**src/rtl/sensor_alarm_fsm_n_pkg.sv**
```systemverilog
// Shared definitions for the multi-channel sensor alarm controller:
// state encodings, default filter constants and a saturating subtract.
package alarm_pkg;

    typedef enum logic [1:0] {
        ST_NORMAL = 2'b00,
        ST_ALERT  = 2'b01,
        ST_DANGER = 2'b10
    } alarm_state_t;

    typedef enum logic {
        DIR_RISE = 1'b0,
        DIR_FALL = 1'b1
    } cnt_dir_t;

    localparam int DEF_PERSIST = 3;
    localparam int DEF_HYST    = 1;

    function automatic logic [31:0] sat_sub(input logic [31:0] a, input logic [31:0] b);
        return (a > b) ? (a - b) : 32'd0;
    endfunction

endpackage

```
**src/rtl/sensor_alarm_fsm_n_max_tree.sv**
```systemverilog
// Combinational maximum over NCH packed unsigned samples; on equal values
// the lowest channel index wins.
module max_tree_n #(
    parameter int NCH = 4,
    parameter int DW  = 4,
    parameter int IW  = 2
) (
    input  logic [NCH*DW-1:0] data,
    output logic [DW-1:0]     max_val,
    output logic [IW-1:0]     max_idx
);

    // Strict greater-than keeps the earlier channel on ties.
    always_comb begin
        max_val = data[DW-1:0];
        max_idx = '0;
        for (int k = 1; k < NCH; k++) begin
            if (data[k*DW +: DW] > max_val) begin
                max_val = data[k*DW +: DW];
                max_idx = IW'(k);
            end
        end
    end

endmodule

```
**src/rtl/sensor_alarm_fsm_n.sv**
```systemverilog
// Multi-channel temperature/gas alarm: registers the hottest channel each
// sample, then runs a filtered NORMAL/ALERT/DANGER FSM with hysteresis and ack.
module sensor_alarm_fsm_n
    import alarm_pkg::*;
#(
    parameter int NCH     = 4,
    parameter int DW      = 4,
    parameter int PERSIST = DEF_PERSIST,
    parameter int HYST    = DEF_HYST,
    localparam int IW     = (NCH > 1) ? $clog2(NCH) : 1
) (
    input  logic              CLK_G,
    input  logic              reset_G,
    input  logic              smp_valid,
    input  logic [NCH*DW-1:0] smp_data,
    input  logic [DW-1:0]     thr_alert,
    input  logic [DW-1:0]     thr_danger,
    input  logic              ack,
    output logic [DW-1:0]     temp_max,
    output logic [IW-1:0]     ch_max_idx,
    output logic [1:0]        state,
    output logic              gas,
    output logic              alerta,
    output logic              peligro,
    output logic              fsm_clr
);

    localparam logic [7:0] PERSIST_C = 8'(PERSIST);

    logic [DW-1:0] max_val;
    logic [IW-1:0] max_idx;
    logic          valid1;

    logic [DW-1:0] ta, td, ta_lo, td_lo;

    alarm_state_t state_q, state_d, tgt_state;
    cnt_dir_t     dir_q, dir_d, want_dir;
    logic [7:0]   cnt_q, cnt_d, cnt_inc;
    logic         cond;

    max_tree_n #(
        .NCH (NCH),
        .DW  (DW),
        .IW  (IW)
    ) u_max (
        .data    (smp_data),
        .max_val (max_val),
        .max_idx (max_idx)
    );

    always_ff @(posedge CLK_G or negedge reset_G) begin
        if (!reset_G) begin
            temp_max   <= '0;
            ch_max_idx <= '0;
            valid1     <= 1'b0;
        end else begin
            valid1 <= smp_valid;
            if (smp_valid) begin
                temp_max   <= max_val;
                ch_max_idx <= max_idx;
            end
        end
    end

    // Danger threshold never sits below alert; falling levels saturate at 0.
    always_comb begin
        ta    = thr_alert;
        td    = (thr_danger > thr_alert) ? thr_danger : thr_alert;
        ta_lo = DW'(sat_sub(32'(ta), 32'(HYST)));
        td_lo = DW'(sat_sub(32'(td), 32'(HYST)));
    end

    // One persistence counter; a change of condition direction restarts it at 1.
    always_comb begin
        cond      = 1'b0;
        want_dir  = DIR_RISE;
        tgt_state = state_q;
        state_d   = state_q;
        cnt_d     = cnt_q;
        dir_d     = dir_q;

        case (state_q)
            ST_NORMAL: begin
                cond      = (temp_max >= ta);
                want_dir  = DIR_RISE;
                tgt_state = ST_ALERT;
            end
            ST_ALERT: begin
                if (temp_max >= td) begin
                    cond      = 1'b1;
                    want_dir  = DIR_RISE;
                    tgt_state = ST_DANGER;
                end else if (temp_max < ta_lo) begin
                    cond      = 1'b1;
                    want_dir  = DIR_FALL;
                    tgt_state = ST_NORMAL;
                end
            end
            default: ;
        endcase

        cnt_inc = (cnt_q != 8'd0 && dir_q == want_dir) ? cnt_q + 8'd1 : 8'd1;

        case (state_q)
            ST_NORMAL, ST_ALERT: begin
                if (valid1) begin
                    if (cond) begin
                        if (cnt_inc >= PERSIST_C) begin
                            state_d = tgt_state;
                            cnt_d   = 8'd0;
                        end else begin
                            cnt_d = cnt_inc;
                            dir_d = want_dir;
                        end
                    end else begin
                        cnt_d = 8'd0;
                    end
                end
            end
            ST_DANGER: begin
                cnt_d = 8'd0;
                if (ack && temp_max < td_lo) begin
                    state_d = ST_ALERT;
                end
            end
            default: begin
                state_d = ST_NORMAL;
                cnt_d   = 8'd0;
            end
        endcase
    end

    always_ff @(posedge CLK_G or negedge reset_G) begin
        if (!reset_G) begin
            state_q <= ST_NORMAL;
            cnt_q   <= 8'd0;
            dir_q   <= DIR_RISE;
            gas     <= 1'b0;
            alerta  <= 1'b0;
            peligro <= 1'b0;
            fsm_clr <= 1'b0;
        end else begin
            state_q <= state_d;
            cnt_q   <= cnt_d;
            dir_q   <= dir_d;
            gas     <= (state_d == ST_ALERT) || (state_d == ST_DANGER);
            alerta  <= (state_d == ST_ALERT);
            peligro <= (state_d == ST_DANGER);
            fsm_clr <= (state_q == ST_ALERT) && (state_d == ST_NORMAL);
        end
    end

    assign state = state_q;

endmodule

```
**config.mk**
```make
export PLATFORM = ihp-sg13g2
export DESIGN_NAME = sensor_alarm_fsm_n
export DESIGN_NICKNAME = d
export VERILOG_FILES = /design/src/rtl/sensor_alarm_fsm_n_pkg.sv /design/src/rtl/sensor_alarm_fsm_n_max_tree.sv /design/src/rtl/sensor_alarm_fsm_n.sv
export SDC_FILE = /design/constraint.sdc
export NUM_CORES = 1
export LEC_CHECK = 0
export BUFFER_PORTS_ARGS = -buffer_cell sg13g2_buf_4
export CAP_MARGIN = 40
export CORE_MARGIN = 20
export CORE_UTILIZATION = 54
export DETAILED_ROUTE_END_ITERATION = 10
export PLACE_DENSITY = 0.8
export SYNTH_ARGS = -nofsm -noshare
export SYNTH_HDL_FRONTEND = slang
export SYNTH_SLANG_ARGS = --single-unit
```
**constraint.sdc**
```tcl
create_clock -name CLK_G -period 1.75 [get_ports CLK_G]
set_input_delay 0.2625 -clock CLK_G [delete_from_list [all_inputs] [get_ports CLK_G]]
set_output_delay 0.2625 -clock CLK_G [all_outputs]
set_load 0.1 [all_outputs]
```
## After elaboration in Yosys (flattened, before gate mapping)

Index checks and enable logic that the tools add are counted.

| operators by class | value |
|---|---|
| eq/ne operators | 6 |
| bitwise logic cells | 1 |
| reduce and logical (&&, ||, !) cells | 9 |
| $lt $le $gt $ge | 11 |
| multiplexer cells | 27 |
| $add $sub $neg | 3 |

Operators by type and width:

| cell | count |
|---|---|
| $mux 8 | 5 |
| $mux 4 | 6 |
| $gt 4x4->1 | 4 |
| $mux 2 | 8 |
| $add 8x1->8 const B | 1 |
| $ge 4x4->1 | 2 |
| $ge 8x2->1 const B | 1 |
| $gt 4x1->1 const B | 2 |
| $lt 4x4->1 | 2 |
| $pmux 2 s2 | 2 |
| $reduce_bool 8->1 | 1 |
| $sub 4x1->4 const B | 2 |
| $mux 1 | 5 |
| $eq 2x1->1 const B | 2 |
| $eq 2x2->1 const B | 2 |
| $logic_not 2->1 | 2 |
| $reduce_and 4->1 | 1 |
| $logic_and 1x1->1 | 3 |
| $ne 2x2->1 const B | 1 |
| $pmux 1 s2 | 1 |
| $reduce_or 2->1 | 1 |
| $eq 1x1->1 | 1 |
| $logic_or 1x1->1 | 1 |
| $not 1->1 | 1 |

| storage, ports and cells | value |
|---|---|
| register bits after elaboration | 22 |
| output and inout port bits | 12 |
| logic and storage cells | 67 |
| bits of input ports | 28 |

## Depth between registers and ports, before layout

Gate-level depths: netlist of the first run.

| depth | value |
|---|---|
| depth after elaboration | 16 |
| mapped depth | 10 |
| gate-level depth less buffers | 9 |

## By module

Synthesis of the first run repeated with hierarchy kept, for this count alone.

| unflattened totals | value |
|---|---|
| cells, all modules | 243 |
| area, all modules | 2969.9 um^2 |

By module, submodules not included:

| module | cells each | sequential area each (um^2) | area an instance (um^2) | instances |
|---|---|---|---|---|
| sensor_alarm_fsm_n | 142 | 685.8 | 1983.0 | 1 |
| max_tree_n | 101 | 0.0 | 987.0 | 1 |

## Least setup slack after synthesis of the first run

Ideal clock, no wire load.

| timing | value |
|---|---|
| path kind | register to register |
| from | register temp_max[1] |
| to | register alerta |
| clock period less this slack | 1.720 ns |
| arrival | 1.586 ns |
| data required time | 1.615 ns |
| cell stages (with the launch flop) | 11 |
| setup time | 0.135 ns |
| setup slack | 0.030 ns |
| buffers on the path | 1 |
| cell sequence | dfrbpq_1 > nand3b_1 > a21o_1 > a21oi_1 > o21ai_1 > and2_1 > buf_1 > nor4_1 > nor2b_1 > or4_1 > nand4_1 |

| between the ends | value |
|---|---|
| cells in the longest elaborated chain, start to end | 13 |
| elaborated cells on any way between the ends | 23 |
| those cells by class | 5 x order compare; 2 x eq/ne; 14 x mux; 2 x reduce/logical |

RTL lines:

| element | line | RTL |
|---|---|---|
| from (decl) | sensor_alarm_fsm_n.sv:19 | `output logic [DW-1:0] temp_max,` |
| from (signal assigned) | sensor_alarm_fsm_n.sv:59 | `temp_max <= max_val;` |
| $lt 4x4->1 | sensor_alarm_fsm_n.sv:93 | `end else if (temp_max < ta_lo) begin` |
| $mux 1 | sensor_alarm_fsm_n.sv:93 |  |
| $mux 1 | sensor_alarm_fsm_n.sv:89 | `if (temp_max >= td) begin` |
| $mux 1 | sensor_alarm_fsm_n.sv:82 | `case (state_q)` |
| $eq 1x1->1 | sensor_alarm_fsm_n.sv:102 | `cnt_inc = (cnt_q != 8'd0 && dir_q == want_dir) ? cnt_q + 8'd1 : 8'd1;` |
| $logic_and 1x1->1 | sensor_alarm_fsm_n.sv:102 |  |
| $mux 8 | sensor_alarm_fsm_n.sv:102 |  |
| $ge 8x2->1 | sensor_alarm_fsm_n.sv:108 | `if (cnt_inc >= PERSIST_C) begin` |
| $mux 2 | sensor_alarm_fsm_n.sv:108 |  |
| $mux 2 | sensor_alarm_fsm_n.sv:107 | `if (cond) begin` |
| $mux 2 | sensor_alarm_fsm_n.sv:106 | `if (valid1) begin` |
| $pmux 2 s2 * | sensor_alarm_fsm_n.sv:104 | `case (state_q)` |
| via state_d[0] | sensor_alarm_fsm_n.sv:36 | `alarm_state_t state_q, state_d, tgt_state;` |
| $eq 2x1->1 * | sensor_alarm_fsm_n.sv:147 | `alerta <= (state_d == ST_ALERT);` |
| to (signal assigned) | sensor_alarm_fsm_n.sv:147 |  |
| to (decl) | sensor_alarm_fsm_n.sv:23 | `output logic alerta,` |

Mark *: on every way through the listed nets, which the timed path passes. The rest lies on a longest branch.
A chain may end at the register's enable or synchronous reset.

## Worst setup path after layout of the first run

| timing | value |
|---|---|
| from | input thr_alert[1] |
| to | register cnt_q[0] |

| between the ends | value |
|---|---|
| cells in the longest elaborated chain, start to end | 14 |
| elaborated cells on any way between the ends | 21 |
| those cells by class | 1 x add/sub; 6 x order compare; 1 x eq/ne; 12 x mux; 1 x reduce/logical |

RTL lines:

| element | line | RTL |
|---|---|---|
| from (decl) | sensor_alarm_fsm_n.sv:16 | `input logic [DW-1:0] thr_alert,` |
| $sub 4x1->4 or $gt 4x1->1 (tied branches) | sensor_alarm_fsm_n_pkg.sv:20 | `return (a > b) ? (a - b) : 32'd0;` |
| $mux 4 | sensor_alarm_fsm_n_pkg.sv:20 |  |
| $lt 4x4->1 | sensor_alarm_fsm_n.sv:93 |  |
| $mux 1 | sensor_alarm_fsm_n.sv:93 |  |
| $mux 1 | sensor_alarm_fsm_n.sv:89 |  |
| $mux 1 | sensor_alarm_fsm_n.sv:82 |  |
| $eq 1x1->1 | sensor_alarm_fsm_n.sv:102 |  |
| $logic_and 1x1->1 | sensor_alarm_fsm_n.sv:102 |  |
| $mux 8 | sensor_alarm_fsm_n.sv:102 |  |
| $ge 8x2->1 | sensor_alarm_fsm_n.sv:108 |  |
| $mux 8 | sensor_alarm_fsm_n.sv:108 |  |
| $mux 8 * | sensor_alarm_fsm_n.sv:107 |  |
| $mux 8 * | sensor_alarm_fsm_n.sv:106 |  |
| $mux 8 * | sensor_alarm_fsm_n.sv:104 |  |
| to (signal assigned) | sensor_alarm_fsm_n.sv:144 | `cnt_q <= cnt_d;` |
| to (decl) | sensor_alarm_fsm_n.sv:38 | `logic [7:0] cnt_q, cnt_d, cnt_inc;` |

Mark *: on every way between the ends. The rest lies on a longest branch, timed or not. The select of a mux whose other input is x is not followed.

==> results of run 1 <==
[flip-flops by register name, summed over array words and instances (netlist names)]
| signal | count |
|---|---|
| alerta | 1 |
| ch_max_idx | 2 |
| cnt_q | 2 |
| dir_q | 1 |
| fsm_clr | 1 |
| gas | 1 |
| peligro | 1 |
| temp_max | 4 |
| valid1 | 1 |
[path summary, 6_finish.rpt]
path / endpoint / depth (start not counted) / from / slack, ns
max in group asynchronous: temp_max[0] / 3 / reset_G / 1.06
min: valid1 / 1 / smp_valid / 0.19
max: cnt_q[0] / 10 / thr_alert[1] / 0.16
min reg2reg: ch_max_idx[1] / 2 / ch_max_idx[1] / 0.31
max reg2reg: alerta / 9 / temp_max[2] / 0.32
min in group asynchronous: fsm_clr / 1 / reset_G / 0.27
[routing by layer]
metal	global-route usage, %	routed length [µm]	vias up	share of wire [%]
Metal5	0	0	-	0
Metal4	0.117	134	0	2.3
Metal3	9.83	2480	45	43
Metal2	17.8	3120	763	54
Metal1	-	-	949	-
[critical path, cell delays in order]
cell and delay [ns]:
sg13g2_buf_4 0.08, sg13g2_nand2b_1 0.06, sg13g2_a221oi_1 0.19, sg13g2_o21ai_1 0.21, sg13g2_and4_2 0.16, sg13g2_o21ai_1 0.12, sg13g2_a22oi_1 0.15, sg13g2_nor4_1 0.18
sg13g2_nor3_2 0.08, sg13g2_a221oi_1 0.13
[where the power goes]
| part | switching [mW] | internal, mW |
|---|---|---|
| clock | 0.0602 | 0.0632 |
| combinational | 0.374 | 0.223 |
| sequential | 0.0390 | 0.510 |
| total | 0.473 | 0.797 |
[area by class of cell]
type                            count  area [µm²]
Fill cell                         281        1420
Multi-Input combinational cell    192        1900
Timing Repair Buffer               54         675
Clock buffer                        3        43.5
Inverter                           20         109
Sequential cell                    14         686
[stage by stage]
stage	power, mW	instance area (µm²)	setup slack, ns
6_report	1.27	3410	0.159
5_1_grt	1.34	3410	0.0281
4_1_cts	1.27	3410	0.193
3_5_place_dp	1.15	3370	0.00897
3_3_place_gp	1.14	3370	0.0623
2_1_floorplan	0.978	2760	0.0299
[layout by cell type (no fill, tap or decap), drive strengths merged, types with 10 or more instances in the layout]
master,count
nor3,15
a21oi,18
inv,20
a21o,11
dfrbpq,14
buf,57
a221oi,10
nand2b,15
nor2,18
o21ai,29
and2,11
nand2,14
[cells by family after synthesis]
logic type	Yosys count	synth area share (%)
DFF	14	24.9
muxes	2	1.32
AOI/OAI and AO/OA	74	28.2
buffers and inverters	26	6.18
xor gates and xnor gates	1	0.526
and+or+nand+nor	115	39.0
==> run summary, run 1 <==
The overall overflow remaining after global route is 0. The minimum period implied by the final worst setup slack is 1.59 ns. The number of buffers between clock root and the deepest sink came out at 2. The post-CTS setup repair buffer count is 0. The initial detailed-routing violation count came out at 102. The routed layout has 1757 vias. The placed instance count came out at 280. The maximum fanout along the worst path is 8. Sequential elements use 24.9% of the synthesized area. The number of inserted diodes is 0. The number of warning messages in the yosys log is 1.

The count of maximum capacitance violations is 0. The placeable core region came out at 4830 µm². The fraction of synthesized cell area taken by the top area cell type is 24.9%.

The commonest cells after synthesis are sg13g2_o21ai_1 (29), sg13g2_inv_1 (20), sg13g2_a21oi_1 (18), sg13g2_nor2_1 (18). The post-route worst hold slack is 0.190 ns. The post-cts repair resize count is 0.

The depth of the CTS H-tree is 1. The quantity of I/O buffers inserted on ports came out at 39. The clock insertion delay at the later pin of the skew report is 0.17 ns.

The number of unique standard cell types used by synthesis came out at 31. The layout cell share with drive strength beyond 1 is 16.3%. The final layout contains 313 nets. STA classifies the critical path startpoint as a primary input. Ranked by total cell area, the synthesized netlist is headed by sg13g2_dfrbpq_1 (25%), sg13g2_o21ai_1 (9.5%), sg13g2_a21oi_1 (5.9%). The signed area change from the synthesized netlist to the final layout came out at 23.8%. The top-level port count came out at 40. The final cell count without fillers is 283. The root buffer cell is sg13g2_buf_4. Setup repair after global routing left no endpoint under its margin. The power density over the cells is 372 nW/µm². The via count of the first global-routing pass came to 1756.

The achievable clock frequency came out at 628 MHz. Once detail routing completed, the nets flagged for antenna violations numbered 0. The mean routed wirelength per cell is 20.2 µm. Data arrives at the worst endpoint at 1.63 ns. The first TritonRoute pass finished after 4 iterations. The leakage power summed over all cells is 103 nW. The mean number of vias per cell came out at 6.21.

The number of remaining DRC errors came out at 0. The maximum number of pins on one net before global-route repair is 9. The synthesized netlist net count is 260. The worst-case clock skew is 0.00333 ns. For the worst setup path, the data required time is 1.79 ns.

The design received a total of 0 well taps at floorplan. Row generation in the floorplan step produced 18 rows. The worst setup path is captured at a flop. The number of clock sinks seen by CTS came out at 14. The most instantiated library cell after synthesis is sg13g2_o21ai_1. The first global-routing pass estimated 9890 µm of wire. The path class of the tightest hold or removal check is primary input to flop. Detailed placement finished with a half-perimeter wire length of 4770 µm. The setup TNS is 0 ns. TritonCTS built the clock tree. The count of final hold-check violations came out at 0.

The weighted congestion at the end of routability-driven global placement is 0.497. The type of the worst setup path is primary input to flop. Averaged over all synthesized cells, the footprint is 11.9 µm². The post-synthesis instance area is 2760 µm². After synthesis the netlist holds a flip-flop and latch count of 14. The setup-violating endpoint count in the final report is 0. The flow ran to the end, and the final reports show no timing, DRC or antenna violations. The total detailed-routing wirelength is 5730 µm. The max-fanout violation count came to 0. The width of the die came out at 111 µm. The final core area utilization came out at 70.6%. In this run, post-CTS hold repair placed 0 buffers.

In the synthesized netlist the dominant register cell turns out to be sg13g2_dfrbpq_1. The remaining max-slew budget at the tightest pin is 89.3%. The number of antenna violations at the first check in global routing came out at 0. The starting utilization of the core area came out at 57.1%. Clock-pin slew was measured on the worst setup and hold paths at 0.05 ns. The share of the clock period used by the worst path came out at 90.9%. At the pin with the least slew margin, the transition time is 0.267 ns. The number of pins exceeding their max-slew limit in the final report is 0.

In the global route stage, overall resource usage came out at 6.67%. The full die area is 12400 µm². The overall die height is 111 µm. TritonCTS created 3 clock buffers. The biggest area contributor in the post-synthesis netlist is sg13g2_dfrbpq_1. The peak ir drop on the vdd network came out at 3.99 mV.

The gate count after technology mapping is 232.
No activity file was read; power rests on OpenSTA's default activity.
==> run 2, diff against run 1 <==
Settings changed: CORE_ASPECT_RATIO set to 1.25, CORE_UTILIZATION 54 to 50, PLACE_DENSITY 0.8 to 0.77, SYNTH_HIERARCHICAL set to 1.
Clock period 1.75 ns to 1.3 ns, I/O delays scaled along.
==> run 2 against run 1 <==
  * The run now ends with negative setup slack unresolved
  * Cell area increased by 26%
  * Register-to-register slack worse by 0.26 ns
  * Worst hold slack gained 0.032 ns
  * Via count is 18% higher
  * Sequential share of layout area down 4.0 points
  * Core utilization increased by 5.0 points
  * Clock skew up 0.0010 ns
  * Flip-flop and latch count did not move
  * Clock power up 42%
  * Die area is 11% higher
  * Synthesized cell count up 4.7%
  * Critical endpoint is now temp_max[0]
  * Largest cell class unchanged
  * Largest power group unchanged
==> run summary, run 2 <==
The Metal4 capacity usage during global routing is 0.216% (was 0.117%). The capturing element type of the critical path was a flop (unchanged). The initial detailed-routing violation count is 134 (was 102). The final HPWL from detailed placement was 5580 µm (was 4770 µm). Largest cells by area after synthesis: sg13g2_dfrbpq_1 (23%), sg13g2_o21ai_1 (9.8%), sg13g2_a21oi_1 (7.3%) (was sg13g2_dfrbpq_1 (25%), sg13g2_o21ai_1 (9.5%), sg13g2_a21oi_1 (5.9%)). The signed area change from the synthesized netlist to the final layout came out at 45.4% (was 23.8%). The class of the most critical hold timing path is primary input to async pin (was primary input to flop).

The flip-flop and latch count after synthesis is 14 (unchanged). The maximum number of pins on one net before global-route repair is 9 (unchanged). The most area-hungry cell type in the Yosys netlist is sg13g2_dfrbpq_1 (unchanged).

The placeable core region came to 5710 µm² (was 4830 µm²). Dividing the final minimum period by the clock period gives 125%. The top-level port count came out at 40 (unchanged).

The post-layout net count is 397 (was 313). The number of remaining DRC errors came to 0 (unchanged). The depth of the CTS H-tree was 1 (unchanged). Most frequent cells in the layout: sg13g2_buf_1 (74), sg13g2_buf_4 (38), sg13g2_o21ai_1 (32) (was sg13g2_buf_4 (42), sg13g2_o21ai_1 (29), sg13g2_inv_1 (20)). The transition at the pin with the smallest max-transition slack came out at 0.207 ns (was 0.267 ns). The via count of the first global-routing pass came out at 1924 (was 1756).

The number of tap cells inserted came out at 0 (unchanged). The worst-case clock skew is 0.00438 ns (was 0.00333 ns). The width of the die came out at 109 µm (was 111 µm).

The clock tree from TritonCTS is done (unchanged). The total area of multi-input combinational cells is 2150 µm² (was 1900 µm²). The post-synthesis instance area is 2970 µm² (was 2760 µm²).

The count of vias placed by the detailed router was 2071 (was 1757). The final cell count without fillers was 368 (was 283). The number of inserted diodes came to 0 (unchanged).

The startpoint class of the critical path was a primary input (unchanged). The most instantiated library cell after synthesis is sg13g2_o21ai_1 (unchanged). The total power after layout came out at 1.98 mW (was 1.27 mW). The average cell area after synthesis was 12.2 µm² (was 11.9 µm²). The remaining max-slew budget at the tightest pin was 91.7% (was 89.3%).

The slack of the critical path is -0.320 ns (was 0.159 ns). Outcome: finished, violations left (was completed). The busiest layer in global routing is Metal2 (unchanged). The checks that failed: negative setup slack. The total detailed-routing wirelength is 7140 µm (was 5730 µm).

The weighted congestion at the end of routability-driven global placement is 0.524 (was 0.497). The register containing the most flip-flops in the final layout is temp_max (unchanged). The placed instance count is 353 (was 280). The Metal2 track demand over resource is 19.6% (was 17.8%).

The sequential-to-total area share from yosys stat is 23.1% (was 24.9%). The power density over the cells is 458 nW/µm² (was 372 nW/µm²). The count of maximum capacitance violations is 0 (unchanged).

The first-pass GRT wire length is 11100 µm (was 9890 µm). The synthesized netlist net count is 271 (was 260). The number of antenna violations at the first check in global routing is 0 (unchanged).

The number of buffers inserted during clock tree synthesis is 3 (unchanged). The number of flip-flops in the largest register is 4 (unchanged). For the finished layout, the period the worst path requires is 1.62 ns.

Unrepaired setup endpoints after global routing: true (was false). The mean routed wirelength per cell is 19.4 µm (was 20.2 µm). The max-fanout violation count is 0 (unchanged). The root buffer cell is sg13g2_buf_4 (unchanged). The achievable clock frequency came out at 617 MHz. The global-route track usage on Metal3 came out at 9.10% (was 9.83%). The number of warning messages in the yosys log is 4 (was 1). The quantity of I/O buffers inserted on ports was 39 (unchanged). The most instantiated flip-flop cell in the synthesis netlist is sg13g2_dfrbpq_1 (unchanged). The number of pins exceeding their max-slew limit in the final report is 0 (unchanged). The maximum fanout along the worst path is 7 (was 8).

Most frequent cells after synthesis: sg13g2_o21ai_1 (32), sg13g2_a21oi_1 (24), sg13g2_nand2b_1 (24) (was sg13g2_o21ai_1 (29), sg13g2_inv_1 (20), sg13g2_a21oi_1 (18), sg13g2_nor2_1 (18)). The sequential cell area in the final layout came to 693 µm² (was 686 µm²). The starting utilization of the core area was 52.0% (was 57.1%). The layout cell share with drive strength beyond 1 was 22.8% (was 16.3%).

The required time at the worst-slack endpoint came out at 1.36 ns (was 1.79 ns). The most frequent standard cell in the layout excluding fill and tap cells is sg13g2_buf_1 (was sg13g2_buf_4). The number of buffers between clock root and the deepest sink came out at 2 (unchanged). The number of unique standard cell types used by synthesis came out at 34 (was 31). The number of clock sinks seen by CTS was 14 (unchanged).

The overall overflow remaining after global route is 0 (unchanged). The leakage power summed over all cells came out at 119 nW (was 103 nW). The number of inserted filler cells in the final layout is 277 (was 281).

The type of the worst setup path is primary input to flop (unchanged). The total number of placement rows came out at 22 (was 18). The setup-violating endpoint count in the final report is 4 (was 0).

The gate count after technology mapping came out at 243 (was 232). The clock insertion delay at the later pin of the skew report is 0.17 ns (about the same). The count of final hold-check violations is 0 (unchanged). The fraction of synthesized cell area taken by the top area cell type came to 23.1% (was 24.9%). Biggest regs: temp_max (4), ch_max_idx (2), cnt_q (2) (unchanged). The mean number of vias per cell came to 5.63 (was 6.21). The number of hold-repair buffers added at the cts stage came out at 0 (unchanged). The peak ir drop on the vdd network was 3.17 mV (was 3.99 mV).

The signal arrival time at the worst endpoint came out at 1.68 ns (was 1.63 ns). The number of routed nets with antenna violations was 0 (unchanged). The instance area at placement is 4000 µm² (was 3370 µm²). The global-route total usage across every layer came out at 6.83% (was 6.67%). The full die area was 13700 µm² (was 12400 µm²). The count of TritonRoute iterations in the first routing pass came to 4 (unchanged). The overall die height is 126 µm (was 111 µm). The clock transition time at the flip-flop clock pins of the worst setup and hold paths is 0.05 ns (about the same).

The cell area after layout came out at 4320 µm² (was 3410 µm²).
## run 2: cell count changes after synthesis, moves of 6 or more
| cell | before | now |
|---|---|---|
| sg13g2_nor2b_1 | 8 | 19 |
| sg13g2_nand2b_1 | 14 | 24 |
| sg13g2_a21oi_1 | 18 | 24 |
| sg13g2_inv_1 | 20 | 12 |
| sg13g2_and2_1 | 11 | 4 |
| sg13g2_nor3_1 | 14 | 1 |
| sg13g2_nand2_1 | 14 | 20 |
## run 2: through the flow
stage               utilization (%)  hold WS [ns]  setup TNS, ns  worst slack, ns
floorplan                         -         0.227          -1.10           -0.302
global placement               70.1         0.288          -1.90           -0.400
detailed placement             70.1         0.293          -2.16           -0.444
CTS                            72.6         0.221         -0.881           -0.225
global route                   75.7         0.218          -1.63           -0.420
finish                         75.7         0.223          -1.25           -0.320
## run 2: layout make-up
class                           count  share of cell area (%)
Multi-Input combinational cell    208                    49.8
Timing Repair Buffer              129                    31.3
Sequential cell                    14                    16.1
Inverter                           13                    1.68
Clock buffer                        4                    1.18
## run 2: logic make-up after synthesis
kind of cell    synth area share [%]
simple gates                    36.8
compound gates                  27.2
buf+inv                         7.09
flops                           23.1
mux                             4.28
xor+xnor                        1.47
## run 2: report_power, final
part	total [mW]	switching, mW	internal (mW)
Sequential	0.788	0.0672	0.721
Combinational	1.01	0.588	0.426
Clock	0.175	0.0810	0.0936
## run 2: repair_timing
item / CTS / global route
gates resized for setup: 6 / 20
endpoints found under the setup margin: 4 / 9
setup buffers: 2 / 9
cloned: 0 / 0
pin swaps: 7 / 19
## run 2: worst max-delay path: stages
cell and delay [ns]:
sg13g2_buf_8 0.06, sg13g2_buf_1 0.09, sg13g2_o21ai_1 0.14, sg13g2_nand3_1 0.19, sg13g2_o21ai_1 0.23, sg13g2_and4_1 0.22
sg13g2_a221oi_1 0.07, sg13g2_o21ai_1 0.05, sg13g2_nand3_1 0.16, sg13g2_mux2_1 0.16, sg13g2_mux2_1 0.11
## run 2: metal layers
| metal | routed length [µm] | share of wire [%] | up-vias |
|---|---|---|---|
| Metal2 | 4090 | 57 | 874 |
| Metal4 | 370 | 5.2 | 0 |
| Metal3 | 2680 | 37 | 67 |
| Metal5 | 0 | 0 | - |
| Metal1 | - | - | 1130 |
## run 2: final timing paths
path                              from             to  slack [ns]  cells past startpoint
setup reg to reg           temp_max[0]       cnt_q[0]        0.06                      7
min in group CLK_G           smp_valid  ch_max_idx[1]        0.23                      2
max in group asynchronous      reset_G          dir_q        0.80                      2
hold / removal                 reset_G            gas        0.22                      1
setup / recovery           smp_data[2]    temp_max[0]       -0.32                     11
hold reg to reg               cnt_q[0]       cnt_q[0]        0.30                      2
